<file path="config.mk">
export PLATFORM = asap7
export DESIGN_NAME = dict_ram
export DESIGN_NICKNAME = d
export VERILOG_FILES = /design/src/rtl/dict_ram.sv
export SDC_FILE = /design/constraint.sdc
export NUM_CORES = 1
export LEC_CHECK = 0
export BUFFER_PORTS_ARGS = -buffer_cell BUFx2_ASAP7_75t_R
export CAP_MARGIN = 25
export CORE_MARGIN = 2
export CORE_UTILIZATION = 57
export CORNER = WC
export CTS_BUF_LIST = BUFx8_ASAP7_75t_R
export DETAILED_ROUTE_END_ITERATION = 8
export PLACE_DENSITY = 0.8
export SKIP_CTS_REPAIR_TIMING = 1
export SLEW_MARGIN = 20
export SYNTH_ARGS = -nofsm -noshare
export SYNTH_HDL_FRONTEND = slang
export SYNTH_SLANG_ARGS = --single-unit
</file>
<file path="constraint.sdc">
# times in ps, capacitances in fF
create_clock -name clk -period 810 [get_ports clk]
set_clock_uncertainty 15 [all_clocks]
set_input_delay 162 -clock clk [delete_from_list [all_inputs] [get_ports clk]]
set_output_delay 162 -clock clk [all_outputs]
set_load 5 [all_outputs]
</file>
<file path="src/rtl/dict_ram.sv">
// Simple-dual-port LZW dictionary RAM with write-first bypass, 1/2-cycle read latency and a clear sequencer.
// Define DICT_RAM_PARITY_EN to store an even-parity bit per word and expose rd_parity_err.
module dict_ram #(
    parameter int                    DATA_WIDTH = 32,
    parameter int                    ADDR_WIDTH = 4,
    parameter int                    DEPTH      = 16,
    parameter int                    RD_LATENCY = 1,
    parameter logic [DATA_WIDTH-1:0] CLEAR_VAL  = '0
) (
    input  logic                  clk,
    input  logic                  rst,
    input  logic                  wr_en,
    input  logic [ADDR_WIDTH-1:0] wr_addr,
    input  logic [DATA_WIDTH-1:0] wr_data,
    input  logic                  rd_en,
    input  logic [ADDR_WIDTH-1:0] rd_addr,
    output logic [DATA_WIDTH-1:0] rd_data,
    output logic                  rd_valid,
    input  logic                  clr_start,
    output logic                  clr_busy,
`ifdef DICT_RAM_PARITY_EN
    output logic                  clr_done,
    output logic                  rd_parity_err
`else
    output logic                  clr_done
`endif
);

`ifdef DICT_RAM_PARITY_EN
    localparam int MW = DATA_WIDTH + 1;
`else
    localparam int MW = DATA_WIDTH;
`endif
    localparam logic [ADDR_WIDTH-1:0] LAST    = ADDR_WIDTH'(DEPTH - 1);
    localparam logic [ADDR_WIDTH:0]   DEPTH_W = (ADDR_WIDTH + 1)'(DEPTH);

    generate
        if (!(RD_LATENCY == 1 || RD_LATENCY == 2)) begin : g_bad_latency
            $error("dict_ram: RD_LATENCY must be 1 or 2");
        end
        if (DEPTH > (1 << ADDR_WIDTH)) begin : g_bad_depth
            $error("dict_ram: DEPTH exceeds 2**ADDR_WIDTH");
        end
    endgenerate

    typedef enum logic [1:0] {IDLE, CLEAR, DONE} state_t;
    state_t state, next_state;

    logic [ADDR_WIDTH-1:0] cnt;
    logic [MW-1:0]         mem [DEPTH];

    function automatic logic [MW-1:0] encode(input logic [DATA_WIDTH-1:0] d);
`ifdef DICT_RAM_PARITY_EN
        return {^d, d};
`else
        return d;
`endif
    endfunction

    always_ff @(posedge clk or posedge rst) begin
        if (rst) state <= IDLE;
        else     state <= next_state;
    end

    always_comb begin
        next_state = state;
        clr_busy   = 1'b0;
        clr_done   = 1'b0;
        case (state)
            IDLE:  if (clr_start) next_state = CLEAR;
            CLEAR: begin
                clr_busy = 1'b1;
                if (cnt == LAST) next_state = DONE;
            end
            DONE: begin
                clr_done   = 1'b1;
                next_state = IDLE;
            end
            default: next_state = IDLE;
        endcase
    end

    always_ff @(posedge clk or posedge rst) begin
        if (rst)                cnt <= '0;
        else if (state == CLEAR) cnt <= cnt + 1'b1;
        else                    cnt <= '0;
    end

    logic idle, wr_hit, rd_hit, rd_in_range, bypass;
    assign idle        = (state == IDLE);
    assign wr_hit      = idle && wr_en && ({1'b0, wr_addr} < DEPTH_W);
    assign rd_hit      = idle && rd_en;
    assign rd_in_range = ({1'b0, rd_addr} < DEPTH_W);
    assign bypass      = wr_hit && (wr_addr == rd_addr);

    // Array is deliberately not reset; the clear sequencer owns initialisation.
    always_ff @(posedge clk) begin
        if (state == CLEAR) mem[cnt]     <= encode(CLEAR_VAL);
        else if (wr_hit)    mem[wr_addr] <= encode(wr_data);
    end

    logic [MW-1:0]         rd_word;
    logic [DATA_WIDTH-1:0] s1_data;
    logic                  s1_err;

    always_comb begin
        rd_word = '0;
        s1_data = '0;
        s1_err  = 1'b0;
        if (rd_in_range) begin
            if (bypass) begin
                s1_data = wr_data;
            end else begin
                rd_word = mem[rd_addr];
                s1_data = rd_word[DATA_WIDTH-1:0];
                s1_err  = ^rd_word;
            end
        end
    end

    logic [DATA_WIDTH-1:0] q1_data;
    logic                  q1_valid, q1_err;

    always_ff @(posedge clk or posedge rst) begin
        if (rst) begin
            q1_data  <= '0;
            q1_valid <= 1'b0;
            q1_err   <= 1'b0;
        end else begin
            q1_valid <= rd_hit;
            q1_err   <= rd_hit && (MW > DATA_WIDTH) && s1_err;
            if (rd_hit) q1_data <= s1_data;
        end
    end

    logic                  out_err;

    generate
        if (RD_LATENCY == 2) begin : g_lat2
            logic [DATA_WIDTH-1:0] q2_data;
            logic                  q2_valid, q2_err;
            always_ff @(posedge clk or posedge rst) begin
                if (rst) begin
                    q2_data  <= '0;
                    q2_valid <= 1'b0;
                    q2_err   <= 1'b0;
                end else begin
                    q2_data  <= q1_data;
                    q2_valid <= q1_valid;
                    q2_err   <= q1_err;
                end
            end
            assign rd_data  = q2_data;
            assign rd_valid = q2_valid;
            assign out_err  = q2_err;
        end else begin : g_lat1
            assign rd_data  = q1_data;
            assign rd_valid = q1_valid;
            assign out_err  = q1_err;
        end
    endgenerate

`ifdef DICT_RAM_PARITY_EN
    assign rd_parity_err = out_err;
`else
    logic unused_err;
    assign unused_err = out_err;
`endif

endmodule

</file>
==> results of run 1 <==
[path summary, 6_finish.rpt]
| kind | cells past startpoint | end | slack [ps] | startpoint |
|---|---|---|---|---|
| max | 7 | rd_data[15] | 142 | state[1] |
| min | 2 | cnt[2] | 62 | rst |
| max reg2reg | 7 | rd_data[15] | 142 | state[1] |
| min reg2reg | 2 | mem[12][12] | 92 | mem[12][12] |
| max in group asynchronous | 3 | cnt[1] | 562 | rst |
| min in group clk | 2 | state[0] | 69 | clr_start |
[cell type report]
cell class | instances | area (um2)
fillers | 3184 | 268
clock buffers | 80 | 14.0
multi-input cells | 1917 | 178
inverters | 300 | 13.2
clock inverters | 41 | 1.94
well taps | 238 | 6.94
repair buffers | 142 | 12.7
tie cells | 39 | 1.71
flip-flops and latches | 551 | 164
[flip-flops by register name, summed over array words and instances (netlist names)]
register,count
mem,512
rd_data,32
cnt,4
state,2
rd_valid,1
[cell families after synthesis]
group / count (synthesis)
and+or+nand+nor: 1103
DFF: 551
buffers and inverters: 600
other: 1
xor gates and xnor gates: 4
AOI/OAI and AO/OA: 810
[worst max-delay path, stage by stage (launching register included)]
cell and delay (ps):
DFFASRHQNx1 175, AND4x1 90, AO21x1 48, XNOR2x1 41, AND5x2 87, BUFx5 80, OR4x1 41, OA211x2 39
[through the flow]
stage | worst slack, ps | cell area (um2) | std cells | util [%]
2_1_floorplan | 245 | 382 | 3107 | -
3_3_place_gp | 129 | 376 | 3185 | 56.9
3_5_place_dp | 138 | 376 | 3185 | 56.9
4_1_cts | 149 | 392 | 3306 | 59.3
5_1_grt | 125 | 392 | 3308 | 59.4
6_report | 142 | 392 | 3308 | 59.4
[metal layers]
metal / routed length, um / up-vias / GRT usage, %
M1: - / 9889 / -
M6: 0 / 0 / 0
M3: 3800 / 1756 / 20.9
M5: 162 / 0 / 1.75
M4: 1130 / 177 / 2.50
M7: 0 / - / 0
M2: 2970 / 14100 / 26.0
[placed cells by master (no fill, tap or decap), types with 2 or more instances in the layout]
cell type	count
AND2x2	53
AND3x1	72
AND4x1	3
AO21x1	514
AO21x2	2
AOI21x1	2
BUFx2	90
BUFx3	16
BUFx5	20
BUFx6f	14
BUFx8	81
DFFASRHQNx1	39
DFFHQNx1	512
INVx1	329
INVx2	8
INVx3	3
NAND2x1	290
NOR2x1	516
OA211x2	289
OR2x2	2
OR3x1	130
OR4x1	32
TIEHIx1	39
XNOR2x1	3
[power by group through the flow]
| stage | sequential, uW | combinational [uW] | clock (uW) |
|---|---|---|---|
| global route | 1430 | 1100 | 514 |
| CTS | 1410 | 1040 | 491 |
| global placement | 1430 | 1020 | 0 |
| finish | 1410 | 1040 | 490 |
| detailed placement | 1430 | 1030 | 0 |
| floorplan | 1400 | 981 | 0 |
[cells in the mapped netlist]
cell type / number / area share [%]
AND2x2: 53 / 1.2
AND3x1: 72 / 1.7
AND4x1: 3 / 0.081
AND5x1: 1 / 0.031
AND5x2: 1 / 0.077
AO21x1: 514 / 12
AO21x2: 2 / 0.054
AOI21x1: 2 / 0.061
BUFx12f: 1 / 0.069
BUFx2: 193 / 3.7
BUFx3: 76 / 1.7
BUFx4f: 3 / 0.092
BUFx6f: 27 / 1.0
DFFASRHQNx1: 39 / 3.9
DFFHQNx1: 512 / 39
INVx1: 299 / 3.4
INVx4: 1 / 0.023
NAND2x1: 290 / 6.7
NAND2x2: 1 / 0.038
NAND3x1: 1 / 0.042
NAND3x2: 1 / 0.077
NOR2x1: 516 / 12
OA211x2: 289 / 8.9
OA21x2: 1 / 0.027
OA22x2: 1 / 0.038
OAI22x1: 1 / 0.038
OR2x2: 2 / 0.046
OR3x1: 130 / 3.0
OR4x1: 32 / 0.86
TIEHIx1: 1 / 0.012
XNOR2x1: 3 / 0.14
XOR2x2: 1 / 0.042
==> run_results.csv, run 1 <==
group,metric,value,unit
synth,yosysWarnings,1,
floorplanning,die_y,29.8,um
final_layout,area_delta_synth_final,3.17,%
final_layout,nNetsFinal,3063,
placed_design,gp_routability_congestion,0.573,
critical_path,critical_path_class,"reg -> reg",
pwr,clock_power_share,16.6,%
worst_hold_path,hold_path.class,"in -> async",
critical_path,start_kind,"register",
pwr,swShare,32.8,%
run,maxCapViolCount,0,
drt,drc_errors,0,
floorplanning,start_util,57.6,%
timing,fmax,1.50,GHz
synth,syn_avg_cell_area,0.124,um2
cts,cts_sinks,551,
critical_path,crit_arrival,747,ps
drt,via_per_inst,7.83,
critical_path,end_kind,"register",
pwr,ir_drop,2470,uV
cts,path_clk_slew,22,ps
drt,drt_iter0_markers,680,
synth,synth_comb_area_leader,"simple AND/OR/NAND/NOR gates",
timing,period_share,82.5,%
global_routing,grt_pass1_vias,23100,
timing,min_period,668,ps
timing,setup_violations,0,
synth,synth-adder-area-share,0,%
timing,final-max-slew-violation-count,0,
synth,synth_xor_area_share,0.180,%
global_routing,grt-ovfl-total,0,
cts,ctsLongestPathBuffers,3,
cts,ctsRootBufferMaster,"BUFx8",
timing,slew_headroom,25.8,%
synth,synth_sequential_area_ratio,43.1,%
final_layout,antennaDiodeCount,0,
critical_path,cp.required,889,ps
timing,tightest_slew,237,ps
cts,cts_inserted_buffers,67,
pwr,combPwrFrac,35.5,%
placed_design,place_hpwl,4780,um
synth,yosys.area_share.simple,25.7,%
pwr,power_density,7500,nW/um2
timing,hold_ws,61.9,ps
floorplanning,boundaryPins,80,
timing,hold_viol,0,
drt,vias,25900,
drt,first_pass_iters,4,
pwr,power,2940,uW
run_status,status,"complete, no violations",
cts,clk_latency,128,ps
global_routing,grt_max_degree,80,
pwr,cellLeakagePower,4.63,uW
global_routing,grt_usage,10.5,%
pwr,seqPwrFrac,47.9,%
timing,rsz0062_at_grt,"false",
floorplanning,die_x,29.8,um
drt,wirelength,8060,um
synth,synthCells,3069,
synth,syn_area,380,um2
synth,yosysUniqueCellTypes,32,
drt,wire_per_inst,2.44,um
critical_path,cp_max_fo,27,
timing,tns,0,ps
synth,ys_seq_elements,551,
pwr,switching_power,964,uW
placed_design,port_buffers,79,
drt,ant_nets,0,
floorplanning,row_count,95,
cts,cts_tree,"done",
floorplanning,die_area,890,um2
final_layout,drive_above_1_share,19.1,%
floorplanning,core_area,661,um2
global_routing,grt_pass1_wl,12300,um
pwr,p_int,1970,uW
cts,cts_htree_levels,3,
synth,synth_compound_area_share,20.9,%
No activity file was read; power rests on OpenSTA's default activity.
==> run 2, diff against run 1 <==
Settings changed: ABC_AREA set to 1, PLACE_DENSITY 0.8 to 0.83.
Clock period 810 ps to 610 ps, I/O delays scaled along.
==> run_results.csv, run 2 <==
group,metric,value,unit
timing,hold_viol,0,
critical_path,r2r-end,"mem[8][31]",
run,maxCapViolCount,0,
critical_path,start_kind,"register",
floorplanning,die_y,30.9,um
pwr,cellLeakagePower,4.73,uW
worst_hold_path,hold_path.class,"in -> reg",
final_layout,largest_register,"mem",
pwr,combPwrFrac,41.4,%
pwr,clock_power_share,15.3,%
floorplanning,start_util,57.6,%
critical_path,cp.required,714,ps
cts,ctsRootBufferMaster,"BUFx8",
global_routing,grt_usage,10.7,%
critical_path,cp_max_fo,14,
cts,cts_tree,"done",
floorplanning,core_area,717,um2
critical_path,r2r-start,"state[0]",
drt,vias,27700,
synth,ys_seq_elements,551,
timing,final-max-slew-violation-count,0,
critical_path,crit_buf_inv,2,
timing,min_period,589,ps
critical_path,slowest_delay,132,ps
timing,tightest_slew,259,ps
cts,cts_sinks,551,
drt,ant_nets,0,
placed_design,dp_cells,3462,
critical_path,critical_path_class,"reg -> reg",
final_layout,stdcell_count,3580,
cts,path_clk_slew,22,ps
floorplanning,die_area,957,um2
critical_path,crit_arrival,693,ps
final_layout,final_common_cell,"NAND2x1",
final_layout,nNetsFinal,3328,
synth,synthCells,3235,
drt,via_per_inst,7.74,
placed_design,place_area,420,um2
final_layout,area_delta_synth_final,5.63,%
timing,fmax,1.70,GHz
synth,syn_area,413,um2
final_layout,mostFrequentLayoutCells,"NAND2x1 (534), DFFHQNx1 (512), OA21x2 (405), NOR2x1 (342), OAI21x1 (269)",
pwr,power_density,9930,nW/um2
placed_design,port_buffers,79,
pwr,p_int,2840,uW
synth,synth.most_common_cell,"NAND2x1",
cts,ctsLongestPathBuffers,3,
synth,async_flop_share,7.08,%
critical_path,crit_path_start,"state[0]",
placed_design,gp_routability_congestion,0.577,
timing,setup_violations,0,
timing,tns,0,ps
pwr,ir_drop,5800,uV
critical_path,end_kind,"register",
critical_path,r2r_setup_slack,21,ps
drt,dr_wl_m3,4150,um
floorplanning,die_x,30.9,um
synth,yosysUniqueCellTypes,28,
synth,synth_top_area_share,36.1,%
critical_path,path_depth,10,
critical_path,path_cells,"NAND2x2 -> NOR2x2 -> NOR2x2 -> NOR2x2 -> INVx4 -> NOR2x2 -> NAND2x2 -> BUFx6f -> NOR2x1 -> AO21x1",
critical_path,crit_family,"simple AND/OR/NAND/NOR gates",
pwr,swShare,34.3,%
drt,first_pass_iters,4,
timing,period_share,96.5,%
drt,drt_iter0_markers,539,
run_status,status,"complete, no violations",
synth,yosysWarnings,1,
final_layout,design_area,437,um2
global_routing,grt_pass1_vias,25400,
critical_path,reg2reg_depth,10,
cts,clk_latency,130,ps
synth,synth_sequential_area_ratio,39.7,%
synth,netlist_top_cells_count,"NAND2x1 (534), DFFHQNx1 (512), OA21x2 (405)",
placed_design,place_hpwl,5790,um
floorplanning,row_count,99,
timing,slew_headroom,19.0,%
drt,wl_m2,3280,um
final_layout,drive_above_1_share,25.0,%
synth,syn_avg_cell_area,0.128,um2
drt,wire_per_inst,2.42,um
global_routing,grt-ovfl-total,0,
global_routing,grt_pass1_wl,13500,um
synth,synth.top_cells.by_area,"DFFHQNx1 (36%), NAND2x1 (11%), OA21x2 (10%)",
final_layout,antennaDiodeCount,0,
pwr,switching_power,1490,uW
cts,cts_htree_levels,3,
drt,wirelength,8670,um
final_layout,largest_register_ffs,512,
critical_path,cp_slowest_cell,"DFFASRHQNx1",
floorplanning,boundaryPins,80,
pwr,seqPwrFrac,43.3,%
critical_path,endpoint,"mem[8][31]",
cts,cts_inserted_buffers,67,
synth,yosys.area.top_type,"DFFHQNx1",
global_routing,grt_max_degree,73,
drt,drc_errors,0,
synth,synth_ff_type,"DFFHQNx1",
critical_path,cpMostUsedCell,"NOR2x2",
drt,dr_wl_m4,1080,um
timing,rsz0062_at_grt,"false",
[run 2: cell count changes after synthesis, sizes merged, moves of 204 or more]
cell | before | now
OA211 | 289 | 0
AO21 | 516 | 228
OAI21 | 0 | 269
NAND2 | 291 | 552
OA21 | 1 | 405
AOI21 | 2 | 206
[run 2: worst min-delay path by stage]
stage | start | endpoint | slack, ps | depth (start not counted)
6_report | clr_start | state[0] | 12 | 2
5_1_grt | clr_start | state[0] | 2 | 2
4_1_cts | clr_start | state[0] | 4 | 2
3_5_place_dp | mem[1][18] | mem[1][18] | 80 | 2
3_3_place_gp | mem[1][18] | mem[1][18] | 80 | 2
2_1_floorplan | mem[1][18] | mem[1][18] | 79 | 2
[run 2: logic make-up after synthesis]
logic type,synth area share [%]
compound gates,29.6
buf+inv,7.71
flops,39.7
other cells,0.0106
simple gates,23.0
[run 2: power by group through the flow]
stage	Combinational [uW]	Sequential [uW]	Clock, uW
floorplan	1600	1880	0
global placement	1750	1900	0
detailed placement	1780	1910	0
CTS	1790	1880	664
global route	1880	1900	695
finish	1790	1880	665
[run 2: worst register-to-register path, stage by stage, from the launching register on]
cell and delay, ps:
DFFASRHQNx1 132, NAND2x2 60, NOR2x2 45, NOR2x2 29
NOR2x2 38, INVx4 24, NOR2x2 35, NAND2x2 79
BUFx6f 62, NOR2x1 21, AO21x1 38
[run 2: cell type report]
type / instances / area, um2
inverter: 241 / 10.8
sequential: 551 / 164
timing repair buffer: 202 / 19.3
tie: 39 / 1.71
clock buffer: 82 / 14.3
fill: 3436 / 281
multi-input combinational: 2181 / 217
clock inverter: 36 / 1.84
tap: 248 / 7.23
[run 2: per-layer routing]
metal	vias up	GRT usage [%]	part of all wire, %
M4	143	2.28	13
M7	-	0	0
M5	0	1.86	1.8
M3	1725	21.5	48
M6	0	0	0
M2	15300	26.5	38
M1	10500	-	-
[run 2: through the flow]
stage                     utilization (%)  total power (uW)  hold slack [ps]  worst slack [ps]
after floorplan                         -              3480             78.6              70.1
after global placement               58.6              3650             80.4              23.7
after detailed placement             58.6              3690             80.3              20.3
after CTS                            60.9              4330             4.20              27.0
after global routing                 60.9              4470             2.37              5.55
final                                60.9              4340             12.4              21.4
